`src/rtl/fwd_pkg.sv`:
```
// fwd_pkg: shared types and sizing helpers for the forwarding scoreboard.
// Contents: slot_t (one in-flight destination entry), FWD_RF select value,
//           addr_w()/fwd_w() width helpers used for parameter derivation.
package fwd_pkg;

  // Upper bound on register address width carried in a slot (up to 256 regs).
  localparam int MAX_ADDR_W = 8;

  // Forward select value meaning "read the register file".
  localparam int FWD_RF = 0;

  typedef struct packed {
    logic                  vld;
    logic [MAX_ADDR_W-1:0] rd;
    logic                  is_load;
  } slot_t;

  function automatic int addr_w(input int num_regs);
    return (num_regs > 1) ? $clog2(num_regs) : 1;
  endfunction

  function automatic int fwd_w(input int wb_age);
    return (wb_age > 0) ? $clog2(wb_age + 1) : 1;
  endfunction

endpackage

```
`src/rtl/fwd_scoreboard_lookup.sv`:
```
// sb_lookup: combinational youngest-match search over the scoreboard slots.
// Ports: i_slots (age 0 = youngest), i_addr/i_use (source operand),
//        o_hit, o_age (age of youngest matching slot), o_is_load.
module sb_lookup
  import fwd_pkg::*;
#(
  parameter int WB_AGE = 2,
  parameter int ADDR_W = 5,
  parameter int AGE_W  = 2
) (
  input  slot_t [WB_AGE-1:0] i_slots,
  input  logic [ADDR_W-1:0]  i_addr,
  input  logic               i_use,
  output logic               o_hit,
  output logic [AGE_W-1:0]   o_age,
  output logic               o_is_load
);

  logic [MAX_ADDR_W-1:0] w_key;
  logic                  w_active;

  assign w_key    = MAX_ADDR_W'(i_addr);
  // x0 is hardwired zero: never matched even if a slot somehow held it.
  assign w_active = i_use && (i_addr != '0);

  // Scan oldest to youngest so the youngest match is the last to assign.
  always_comb begin
    o_hit     = 1'b0;
    o_age     = '0;
    o_is_load = 1'b0;
    for (int k = WB_AGE - 1; k >= 0; k--) begin
      if (w_active && i_slots[k].vld && (i_slots[k].rd == w_key)) begin
        o_hit     = 1'b1;
        o_age     = AGE_W'(k);
        o_is_load = i_slots[k].is_load;
      end
    end
  end

endmodule

```
`src/rtl/fwd_scoreboard.sv`:
```
// fwd_scoreboard: RAW hazard / forwarding scoreboard beside the ID stage.
// Ports: i_id_vld, i_rs*_addr/_use, i_rd_addr/_wren, i_is_load, i_flush in;
//        o_stall (combinational), o_fwd_rs1/2 (registered, used by EX next cycle),
//        o_stall_cnt/o_fwd_cnt (perf counters, live only with SCOREBOARD_PERF_EN).
module fwd_scoreboard
  import fwd_pkg::*;
#(
  parameter int NUM_REGS = 32,
  parameter int WB_AGE   = 2,
  parameter int LOAD_AGE = 2,
  parameter int ADDR_W   = addr_w(NUM_REGS),  // derived
  parameter int FWD_W    = fwd_w(WB_AGE)      // derived
) (
  input  logic              i_clk,
  input  logic              i_rst,
  input  logic              i_id_vld,
  input  logic [ADDR_W-1:0] i_rs1_addr,
  input  logic [ADDR_W-1:0] i_rs2_addr,
  input  logic              i_rs1_use,
  input  logic              i_rs2_use,
  input  logic [ADDR_W-1:0] i_rd_addr,
  input  logic              i_rd_wren,
  input  logic              i_is_load,
  input  logic              i_flush,
  output logic              o_stall,
  output logic [FWD_W-1:0]  o_fwd_rs1,
  output logic [FWD_W-1:0]  o_fwd_rs2,
  output logic [31:0]       o_stall_cnt,
  output logic [31:0]       o_fwd_cnt
);

  slot_t [WB_AGE-1:0] r_slots;
  logic [FWD_W-1:0]   r_fwd_rs1;
  logic [FWD_W-1:0]   r_fwd_rs2;

  logic               w_hit1, w_hit2;
  logic               w_ld1, w_ld2;
  logic [FWD_W-1:0]   w_age1, w_age2;
  logic               w_haz1, w_haz2;
  logic [FWD_W-1:0]   w_sel1, w_sel2;
  logic               w_issue;
  logic               w_alloc;
  slot_t              w_new_slot;

  sb_lookup #(.WB_AGE(WB_AGE), .ADDR_W(ADDR_W), .AGE_W(FWD_W)) u_lookup_rs1 (
    .i_slots  (r_slots),
    .i_addr   (i_rs1_addr),
    .i_use    (i_rs1_use),
    .o_hit    (w_hit1),
    .o_age    (w_age1),
    .o_is_load(w_ld1)
  );

  sb_lookup #(.WB_AGE(WB_AGE), .ADDR_W(ADDR_W), .AGE_W(FWD_W)) u_lookup_rs2 (
    .i_slots  (r_slots),
    .i_addr   (i_rs2_addr),
    .i_use    (i_rs2_use),
    .o_hit    (w_hit2),
    .o_age    (w_age2),
    .o_is_load(w_ld2)
  );

  // A producer at age k today sits at age k+1 when the consumer reaches EX;
  // a load is only forwardable once that age reaches LOAD_AGE.
  assign w_haz1 = w_hit1 && w_ld1 && ((int'(w_age1) + 1) < LOAD_AGE);
  assign w_haz2 = w_hit2 && w_ld2 && ((int'(w_age2) + 1) < LOAD_AGE);

  assign w_sel1 = w_hit1 ? (w_age1 + FWD_W'(1)) : FWD_W'(FWD_RF);
  assign w_sel2 = w_hit2 ? (w_age2 + FWD_W'(1)) : FWD_W'(FWD_RF);

  // Flush overrides both stall and issue.
  assign o_stall = i_id_vld && !i_flush && (w_haz1 || w_haz2);
  assign w_issue = i_id_vld && !i_flush && !o_stall;
  assign w_alloc = w_issue && i_rd_wren && (i_rd_addr != '0);

  always_comb begin
    w_new_slot         = '0;
    w_new_slot.vld     = 1'b1;
    w_new_slot.rd      = MAX_ADDR_W'(i_rd_addr);
    w_new_slot.is_load = i_is_load;
  end

  // Slots age unconditionally, so stalls release without a handshake.
  always_ff @(posedge i_clk or posedge i_rst) begin
    if (i_rst) begin
      r_slots <= '0;
    end else begin
      r_slots[0] <= w_alloc ? w_new_slot : '0;
      for (int k = 1; k < WB_AGE; k++) begin
        r_slots[k] <= r_slots[k-1];
      end
    end
  end

  always_ff @(posedge i_clk or posedge i_rst) begin
    if (i_rst) begin
      r_fwd_rs1 <= '0;
      r_fwd_rs2 <= '0;
    end else begin
      r_fwd_rs1 <= w_issue ? w_sel1 : FWD_W'(FWD_RF);
      r_fwd_rs2 <= w_issue ? w_sel2 : FWD_W'(FWD_RF);
    end
  end

  assign o_fwd_rs1 = r_fwd_rs1;
  assign o_fwd_rs2 = r_fwd_rs2;

`ifdef SCOREBOARD_PERF_EN
  logic [31:0] r_stall_cnt;
  logic [31:0] r_fwd_cnt;

  always_ff @(posedge i_clk or posedge i_rst) begin
    if (i_rst) begin
      r_stall_cnt <= '0;
      r_fwd_cnt   <= '0;
    end else begin
      if (o_stall) begin
        r_stall_cnt <= r_stall_cnt + 32'd1;
      end
      if (w_issue && ((w_sel1 != '0) || (w_sel2 != '0))) begin
        r_fwd_cnt <= r_fwd_cnt + 32'd1;
      end
    end
  end

  assign o_stall_cnt = r_stall_cnt;
  assign o_fwd_cnt   = r_fwd_cnt;
`else
  assign o_stall_cnt = 32'd0;
  assign o_fwd_cnt   = 32'd0;
`endif

endmodule

```
`config.mk`:
```
export PLATFORM = ihp-sg13g2
export DESIGN_NAME = fwd_scoreboard
export DESIGN_NICKNAME = d
export VERILOG_FILES = /design/src/rtl/fwd_pkg.sv /design/src/rtl/fwd_scoreboard_lookup.sv /design/src/rtl/fwd_scoreboard.sv
export SDC_FILE = /design/constraint.sdc
export NUM_CORES = 1
export LEC_CHECK = 0
export CAP_MARGIN = 20
export CORE_MARGIN = 30
export CORE_UTILIZATION = 40
export CTS_CLUSTER_SIZE = 5
export DETAILED_ROUTE_END_ITERATION = 8
export DONT_BUFFER_PORTS = 1
export GPL_TIMING_DRIVEN = 1
export PLACE_DENSITY = 0.66
export SYNTH_ARGS = -nofsm -noshare
export SYNTH_HDL_FRONTEND = slang
export SYNTH_SLANG_ARGS = --single-unit
```
`constraint.sdc`:
```
create_clock -name i_clk -period 1.25 [get_ports i_clk]
set_input_delay 0.1875 -clock i_clk [delete_from_list [all_inputs] [get_ports i_clk]]
set_output_delay 0.1875 -clock i_clk [all_outputs]
set_load 0.02 [all_outputs]
```
==> results of run 1 <==
-- synthesized netlist by cell type --
cell,number
tielo,1
nor4_1,5
nand2_1,2
dfrbpq_1,17
nor4_2,2
nand4_1,4
and2_1,2
nand2b_1,1
a21oi_1,3
nor2_1,1
nand3_1,1
nor3_1,10
a21oi_2,1
buf_1,64
nor2b_1,1
xor2_1,12
inv_1,12
and4_1,1
xnor2_1,8
-- where the power goes --
group,internal [µW],switching [µW]
clock,154,124
sequential,750,5.55
combinational,23.7,115
-- metal layers --
| layer | GRT usage (%) | up-vias | share of wire (%) |
|---|---|---|---|
| Metal5 | 0 | - | 0 |
| Metal4 | 0 | 0 | 1.8 |
| Metal3 | 6.60 | 12 | 42 |
| Metal1 | - | 397 | - |
| Metal2 | 10.8 | 306 | 56 |
-- through the flow --
stage / hold slack [ns] / instance area [µm²] / power [µW] / util [%] / TNS, ns
2_1_floorplan: 0.211 / 2470 / 915 / - / 0
3_3_place_gp: 0.220 / 2040 / 884 / 42.4 / 0
3_5_place_dp: 0.221 / 2040 / 886 / 42.4 / 0
4_1_cts: 0.0857 / 2190 / 1170 / 45.7 / -0.0328
5_1_grt: 0.0809 / 2190 / 1220 / 45.7 / -0.231
6_report: 0.0911 / 2190 / 1170 / 45.7 / -0.0595
-- cell families (layout without fill, tap and decap cells) --
kind of cell | after synthesis | in the layout
compound gates | 4 | 4
xor+xnor | 20 | 20
buf+inv | 76 | 31
flops | 17 | 17
other cells | 1 | 64
simple gates | 30 | 30
-- critical path, cell delays in order, from the launching register on --
cell and delay [ns]:
dfrbpq_2 0.20, xor2_1 0.11, nor4_2 0.17, nand4_1 0.17, buf_1 0.11, buf_1 0.06
buf_1 0.06, buf_1 0.06, buf_1 0.06, buf_1 0.07, nor3_2 0.08
-- worst paths after layout --
kind                           endpoint  slack [ns]  cells past startpoint
setup / recovery           o_fwd_rs1[0]       -0.03                     10
hold / removal               r_slots[1]        0.09                      2
setup reg to reg           o_fwd_rs1[0]       -0.03                     10
hold reg to reg             r_slots[14]        0.23                      0
max in group asynchronous    r_slots[5]        0.76                      2
min in group asynchronous    r_slots[9]        0.20                      1
-- registers in the layout, summed over array words and instances, names as in the netlist --
register,count
o_fwd_rs1,2
o_fwd_rs2,2
r_slots,13
-- repair_timing --
action | CTS | global route
gates cloned | 0 | 0
gates resized for setup | 5 | 1
hold endpoints to repair | 0 | 0
pin swaps | 7 | 0
setup endpoints to repair | 1 | 2
setup buffers | 7 | 0
hold buffers | 0 | 0
-- area by class of cell --
class                   count  area, µm²  area share [%]
clock buffers               5       72.6            3.31
clock inverters             3       16.3           0.744
inverters                  12       65.3            2.98
multi-input cells          54        655            29.9
flip-flops and latches     17        840            38.3
tie cells                  64        464            21.2
repair buffers             11       79.8            3.64
==> flow_summary.toml, run 1 <==
[routing]
first_iter_violations = 35
num_vias = 715
wire_per_inst_um = 32.1
wl_metal4_um = 96
via_per_inst = 4.31
wl_metal2_um = 2990
dr.pass1.iters = 4
ant_nets = 0
wl_um = 5330
drc = 0
metal3RoutedLength_um = 2240

[sta]
period_share_pct = 103
relSlewSlack_pct = 91.3
setup_ws_ns = -0.0329
hold_violations = 0
tightest_slew_ns = 0.218
rsz0062_at_grt = "yes"
slew_viol_final = 0
setup_viol = 2
clock_skew_ns = 0.00326
fanout_violations = 0
max_freq_mhz = 779
min_period_ns = 1.28

[floorplan]
nWellTaps = 0
core_area_mm2 = 0.00480
start_util_pct = 42.0
rows = 18
fp.dieH_um = 131
dieArea_mm2 = 0.0172
die_w_um = 131
io-pin-count = 92

[placement]
hpwl_um = 4840
numPortBuffers = 0
pre_cts_ws_ns = 0.116
dp_cells = 151
gp_congestion = 0.548

[clock_tree]
root_buffer = "buf_4"
numCtsBuffers = 5
cts_max_level = 2
cts.clk_slew.worst_paths_ns = 0.04
cts_sinks = 17
cts_tree = "built"
clk_latency_ns = 0.18
clk_path_buf_depth = 2

[worst_setup_path]
end_kind = "register"
worstPathRequired_ns = 1.30
crit_path_max_fanout = 3
crit_start = "r_slots[2]"
r2r-start = "r_slots[2]"
path_class = "reg2reg"
crit_path_start_kind = "register"
cp.arrival_ns = 1.34

[run_status]
status = "finished with violations"
violations = "setup timing"

[global_route]
grt_max_degree = 9
grt_pass1_wl_um = 7260
grt_pass1_vias = 794
grt-ovfl-total = 0
antenna_found_initial = 0
grt_use_total_pct = 4.23

[synthesis]
syn_area_mm2 = 0.00202
ys_top_cells_by_area = "dfrbpq_1 (41%), buf_1 (23%), xor2_1 (8.6%)"
synth_top_area_cell = "dfrbpq_1"
syn_inst = 148
yosysTopAreaCellShare_pct = 41.3
synth_comb_area_leader = "buffers and inverters"
seq_area_frac_synth_pct = 41.3
yosys_register_bits = 17
synth-compound-area-share_pct = 2.07
synth_cell_types = 19
ys_warn_count = 1
synth-xor-area-share_pct = 14.4
yosys.area_share.simple_pct = 15.6
avgSynthCellArea_um2 = 13.6
muxShareOfSynthArea_pct = 0

[worst_hold_path]
worst_hold_path_type = "in2reg"
holdCritStartpoint = "i_rd_addr[0]"

[pwr]
ir_worst_vdd_mv = 8.11
power.density_mw_per_mm2 = 534
p_leak_uw = 0.163

[final_layout]
nNetsFinal = 188
drive_above_1_share_pct = 8.43
nFillCells = 314
layout_commonest_cell = "tielo"
final_cell_mix = "tielo (64), inv_1 (15), dfrbpq_1 (13)"
layout.cells.non_filler = 166
diodes = 0
area_delta_synth_final_pct = 8.82

[run]
maxCapViolCount = 0
(Power assumes the default switching activity.)
==> inputs of run 2 (changes only) <==
--- a/config.mk
+++ b/config.mk
@@ -12,7 +12,8 @@
 export DETAILED_ROUTE_END_ITERATION = 8
 export DONT_BUFFER_PORTS = 1
 export GPL_TIMING_DRIVEN = 1
-export PLACE_DENSITY = 0.66
+export PLACE_DENSITY = 0.65
 export SYNTH_ARGS = -nofsm -noshare
 export SYNTH_HDL_FRONTEND = slang
+export SYNTH_HIERARCHICAL = 1
 export SYNTH_SLANG_ARGS = --single-unit
==> run 2 against run 1 <==
  * The run still ends with setup timing unresolved
  * Core utilization grew 2.5 points
  * Global-route usage is essentially flat
  * Sequential share of layout area shrank 6.2 points
  * Clock power grew 3%
  * Combinational power grew 13%
  * Highest routed layer unchanged
==> flow_summary.toml, run 2 <==
[synthesis]
ys_top_cells_by_area = "dfrbpq_1 (37%), buf_1 (20%), xor2_1 (13%)"
synth_top_area_cell = "dfrbpq_1"
synth_top_flop_cell = "dfrbpq_1"
ys_top_cells_by_count = "buf_1 (66), xor2_1 (21), dfrbpq_1 (18)"
avgSynthCellArea_um2 = 14.1
ys_warn_count = 5
syn_area_mm2 = 0.00238
syn_inst = 169
yosys_register_bits = 18
synth_cell_types = 23
yosysMostFrequentCell = "buf_1"
seq_area_frac_synth_pct = 37.0
yosysTopAreaCellShare_pct = 37.0

[worst_hold_path]
worst_hold_path_type = "in2reg"

[clock_tree]
ctsHoldBuffers = 0
numCtsBuffers = 5
cts.clk_slew.worst_paths_ns = 0.04
clk_path_buf_depth = 2
cts_sinks = 18
root_buffer = "buf_4"
clk_latency_ns = 0.18
cts_tree = "built"
cts_max_level = 2

[final_layout]
final_cell_mix = "tielo (78), xor2_1 (21), buf_1 (19)"
largest_register_ffs = 14
nNetsFinal = 230
drive_above_1_share_pct = 17.4
diodes = 0
finalInstanceArea_mm2 = 0.00280
area_delta_synth_final_pct = 17.6
layout_commonest_cell = "tielo"
largest_register = "r_slots"

[sta]
tightest_slew_ns = 0.202
max_freq_mhz = 646
min_period_ns = 1.55
slew_viol_final = 0
relSlewSlack_pct = 91.9
clock_skew_ns = 0.00361
hold_violations = 0
fanout_violations = 0
setup_viol = 12
rsz0062_at_grt = "yes"
period_share_pct = 124
setup_ws_ns = -0.299

[worst_setup_path]
end_kind = "output pin"
path_class = "reg2out"
crit_path_start_kind = "register"
crit_path_max_fanout = 3
cp.arrival_ns = 1.36
worstPathRequired_ns = 1.06

[routing]
ant_nets = 0
wire_per_inst_um = 29.3
first_iter_violations = 24
via_per_inst = 4.31
num_vias = 893
dr.pass1.iters = 4
wl_um = 6070
drc = 0

[run]
maxCapViolCount = 0

[pwr]
p_leak_uw = 0.198
fin_total_pwr_uw = 1250
ir_worst_vdd_mv = 5.12
power.density_mw_per_mm2 = 445

[global_route]
grt_use_total_pct = 4.24
antenna_found_initial = 0
grt_max_degree = 9
grt_pass1_wl_um = 8240
grt-ovfl-total = 0
grt_pass1_vias = 1002

[floorplan]
dieArea_mm2 = 0.0188
die_w_um = 137
io-pin-count = 92
rows = 20
fp.dieH_um = 137
start_util_pct = 41.0
core_area_mm2 = 0.00581
nWellTaps = 0

[run_status]
status = "finished with violations"
violations = "setup timing"

[placement]
numPortBuffers = 0
hpwl_um = 5420
dpl-instance-area_mm2 = 0.00256
gp_congestion = 0.558
run 2: worst paths after layout:
kind | cells past startpoint | start | slack [ns] | endpoint
max reg2reg | 9 | r_slots[1] | -0.30 | r_slots[0]
max in group asynchronous | 2 | i_rst | 0.73 | r_slots[3]
min | 1 | i_rd_addr[0] | 0.09 | r_slots[1]
min in group asynchronous | 1 | i_rst | 0.24 | r_slots[9]
min reg2reg | 0 | r_slots[0] | 0.22 | r_slots[10]
max | 9 | r_slots[1] | -0.30 | o_stall
run 2: timing repair:
| action | CTS | global route |
|---|---|---|
| setup buffers | 4 | 2 |
| pin swaps | 8 | 9 |
| setup endpoints to repair | 12 | 12 |
| gates resized for setup | 10 | 14 |
run 2: area by class of cell:
cell class	count	area (µm²)
multi-input combinational	78	1050
inverter	3	16.3
clock inverter	2	10.9
tie	78	566
fill	341	3010
clock buffer	5	72.6
sequential	18	900
timing repair buffer	23	189
run 2: cell families after synthesis:
group                  synth area share (%)
other                                 0.915
multiplexers                           1.52
buffers and inverters                  21.2
flip-flops                             37.0
XOR/XNOR                               13.4
AO/OA/AOI/OAI                          1.37
AND/OR/NAND/NOR                        24.5
run 2: critical path, cell delays in order (launching register included):
cell and delay [ns]:
dfrbpq_2 0.20, xor2_1 0.11, nor4_2 0.15, and4_1 0.17, mux2_1 0.11, nor2b_2 0.11, buf_2 0.09, nand2_2 0.05
a21oi_2 0.09, buf_8 0.10
run 2: layer usage:
metal	global-route usage [%]	share of wire, %	vias up	wire length, µm
Metal1	-	-	503	-
Metal2	10.6	55	376	3310
Metal3	6.79	45	14	2710
Metal4	0	0.79	0	48
Metal5	0	0	-	0
run 2: power breakdown:
group / internal (µW) / switching [µW] / total [µW]
clock network: 152 / 135 / 287
logic: 32.1 / 124 / 157
registers: 796 / 6.13 / 802
run 2: stage by stage:
| stage | setup slack, ns | TNS, ns | hold WS (ns) | instances | util (%) |
|---|---|---|---|---|---|
| final | -0.299 | -2.81 | 0.0935 | 207 | 48.2 |
| after global routing | -0.395 | -3.85 | 0.0793 | 207 | 48.2 |
| after CTS | -0.309 | -2.74 | 0.0885 | 205 | 47.1 |
| after detailed placement | -0.285 | -2.44 | 0.217 | 194 | 44.2 |
| after global placement | -0.225 | -1.95 | 0.210 | 194 | 44.2 |
| after floorplan | -0.0986 | -0.644 | 0.203 | 244 | - |
==> inputs of run 3 (changes only) <==
--- a/config.mk
+++ b/config.mk
@@ -13,7 +13,9 @@
 export DONT_BUFFER_PORTS = 1
 export GPL_TIMING_DRIVEN = 1
 export PLACE_DENSITY = 0.65
+export RECOVER_POWER = 100
 export SYNTH_ARGS = -nofsm -noshare
 export SYNTH_HDL_FRONTEND = slang
 export SYNTH_HIERARCHICAL = 1
 export SYNTH_SLANG_ARGS = --single-unit
+export TNS_END_PERCENT = 20
==> run 3 against run 2 <==
  * The flow still finishes with violations (setup timing)
  * First-iteration DRC count is 120% higher
  * Critical path depth unchanged
  * Fmax decreased by 0.93%
  * Sequential cell count unchanged
  * Non-clock buffer count fell by 2
  * Register-to-register slack better by 0.03 ns
  * Via count shrank 0.45%
  * Design area decreased by 3.1%
  * Combinational power about the same
  * Largest cell class unchanged
  * Largest power group unchanged
  * Highest routed layer unchanged
==> flow_summary.toml, run 3 (same netlist as run 2, synthesis figures left out) <==
[pwr]
clkPwrFrac_pct = 22.7
seqPwrFrac_pct = 64.8
ir_worst_vdd_mv = 3.15
netSwitchingFraction_pct = 20.8
power.density_mw_per_mm2 = 455
p_sw_uw = 257
p_int_uw = 976
p_comb_share_pct = 12.5
p_leak_uw = 0.194

[global_route]
grt_pass1_vias = 1007
grt_use_total_pct = 4.24
grtUsagemetal4_pct = 0
grt_pass1_wl_um = 8170
grt_use_metal2_pct = 10.2
grt-busiest-layer = "Metal2"
antenna_found_initial = 0
grt-ovfl-total = 0
grt_max_degree = 9
metal3_usage_pct = 7.12

[clock_tree]
numCtsBuffers = 5
cts_tree = "built"
clk_path_buf_depth = 2
cts_max_level = 2
clk_latency_ns = 0.19
root_buffer = "buf_4"
ctsHoldBuffers = 0
cts.clk_slew.worst_paths_ns = 0.04
cts_sinks = 18

[floorplan]
rows = 20
start_util_pct = 41.0
dieArea_mm2 = 0.0188
die_w_um = 137
io-pin-count = 92
fp.dieH_um = 137
nWellTaps = 0
core_area_mm2 = 0.00581

[placement]
dp_cells = 195
numPortBuffers = 0
hpwl_um = 5330
gp_congestion = 0.570
dpl-instance-area_mm2 = 0.00257

[final_layout]
largest_register = "r_slots"
final_util_pct = 46.7
multiInputGateArea_mm2 = 0.00100
seqCellArea_um2 = 885
area_delta_synth_final_pct = 13.9
final_cell_mix = "tielo (78), xor2_1 (21), buf_1 (18)"
largest_register_ffs = 14
finalInstanceArea_mm2 = 0.00271
layout_commonest_cell = "tielo"
layout.cells.non_filler = 205
diodes = 0
drive_above_1_share_pct = 10.7
nNetsFinal = 228
nFillCells = 382

[worst_hold_path]
worst_hold_path_type = "in2reg"
holdCritStartpoint = "i_rd_wren"

[sta]
relSlewSlack_pct = 91.1
max_freq_mhz = 640
period_share_pct = 125
fanout_violations = 0
clock_skew_ns = 0.00456
hold_ws_ns = 0.0842
tightest_slew_ns = 0.223
setup_ws_ns = -0.314
min_period_ns = 1.56
rsz0062_at_grt = "yes"
slew_viol_final = 0
hold_violations = 0
setup_viol = 12

[worst_setup_path]
cp_slowest_cell = "dfrbpq_2"
crit_top_cell = "buf_2"
rrSetupSlack_ns = -0.27
cp_cell_sequence = "xor2_1 -> nor4_2 -> and4_1 -> mux2_1 -> nor2b_2 -> buf_2 -> nand2_2 -> a21oi_2 -> buf_2"
crit_path_start_kind = "register"
worstPathRequired_ns = 1.06
r2r-start = "r_slots[4]"
path_delay_family = "simple AND/OR/NAND/NOR gates"
end_kind = "output pin"
slowest_delay_ns = 0.19
cp_num_buf_inv = 2
cp.arrival_ns = 1.38
crit_path_max_fanout = 2
crit_start = "r_slots[15]"
path_class = "reg2out"

[routing]
num_vias = 889
via_per_inst = 4.34
first_iter_violations = 53
wl_um = 6040
dr.pass1.iters = 3
ant_nets = 0
wire_per_inst_um = 29.5
drc = 0

[run_status]
violations = "setup timing"
status = "finished with violations"

[run]
maxCapViolCount = 0
==> run 3: changes by cell type in the layout (fill, tap and decap cells not counted), sizes merged <==
cell	change
buf	-2
==> run 3: power groups by stage <==
stage | combinational [µW] | sequential [µW] | clock [µW]
after global routing | 171 | 799 | 312
after global placement | 136 | 807 | 0
after CTS | 138 | 800 | 290
final | 154 | 799 | 280
after detailed placement | 137 | 807 | 0
after floorplan | 168 | 805 | 0
==> run 3: timing repair <==
item,in CTS,in global routing
hold endpoints to repair,0,0
pin swaps,7,1
gates resized for setup,10,4
setup buffers,3,0
setup endpoints to repair,12,12
==> run 3: stage by stage <==
stage          worst slack, ns  setup TNS, ns  total power [µW]
3_5_place_dp            -0.231          -2.04               945
4_1_cts                 -0.321          -2.72              1230
6_report                -0.314          -2.69              1230
3_3_place_gp            -0.235          -2.07               943
2_1_floorplan          -0.0992         -0.707               973
5_1_grt                 -0.395          -3.92              1280
==> run 3: per-layer routing <==
layer / part of all wire (%) / wire [µm] / vias up
Metal2: 54 / 3260 / 383
Metal4: 0.30 / 18 / 0
Metal1: - / - / 498
Metal3: 46 / 2760 / 8
Metal5: 0 / 0 / -
==> run 3: worst paths after layout <==
kind                            depth (start not counted)          end
worst min-delay path                                    1   r_slots[9]
min in group asynchronous                               1   r_slots[0]
worst max-delay path                                    9      o_stall
max in group asynchronous                               2   r_slots[2]
worst min register to register                          0  r_slots[10]
worst max register to register                          9   r_slots[0]
==> run 3: final cells by class <==
type	instances	area share [%]
timing repair buffer	21	5.82
clock buffer	5	2.68
sequential	18	32.6
tie	78	20.9
multi-input combinational	78	37.0
clock inverter	2	0.401
inverter	3	0.602
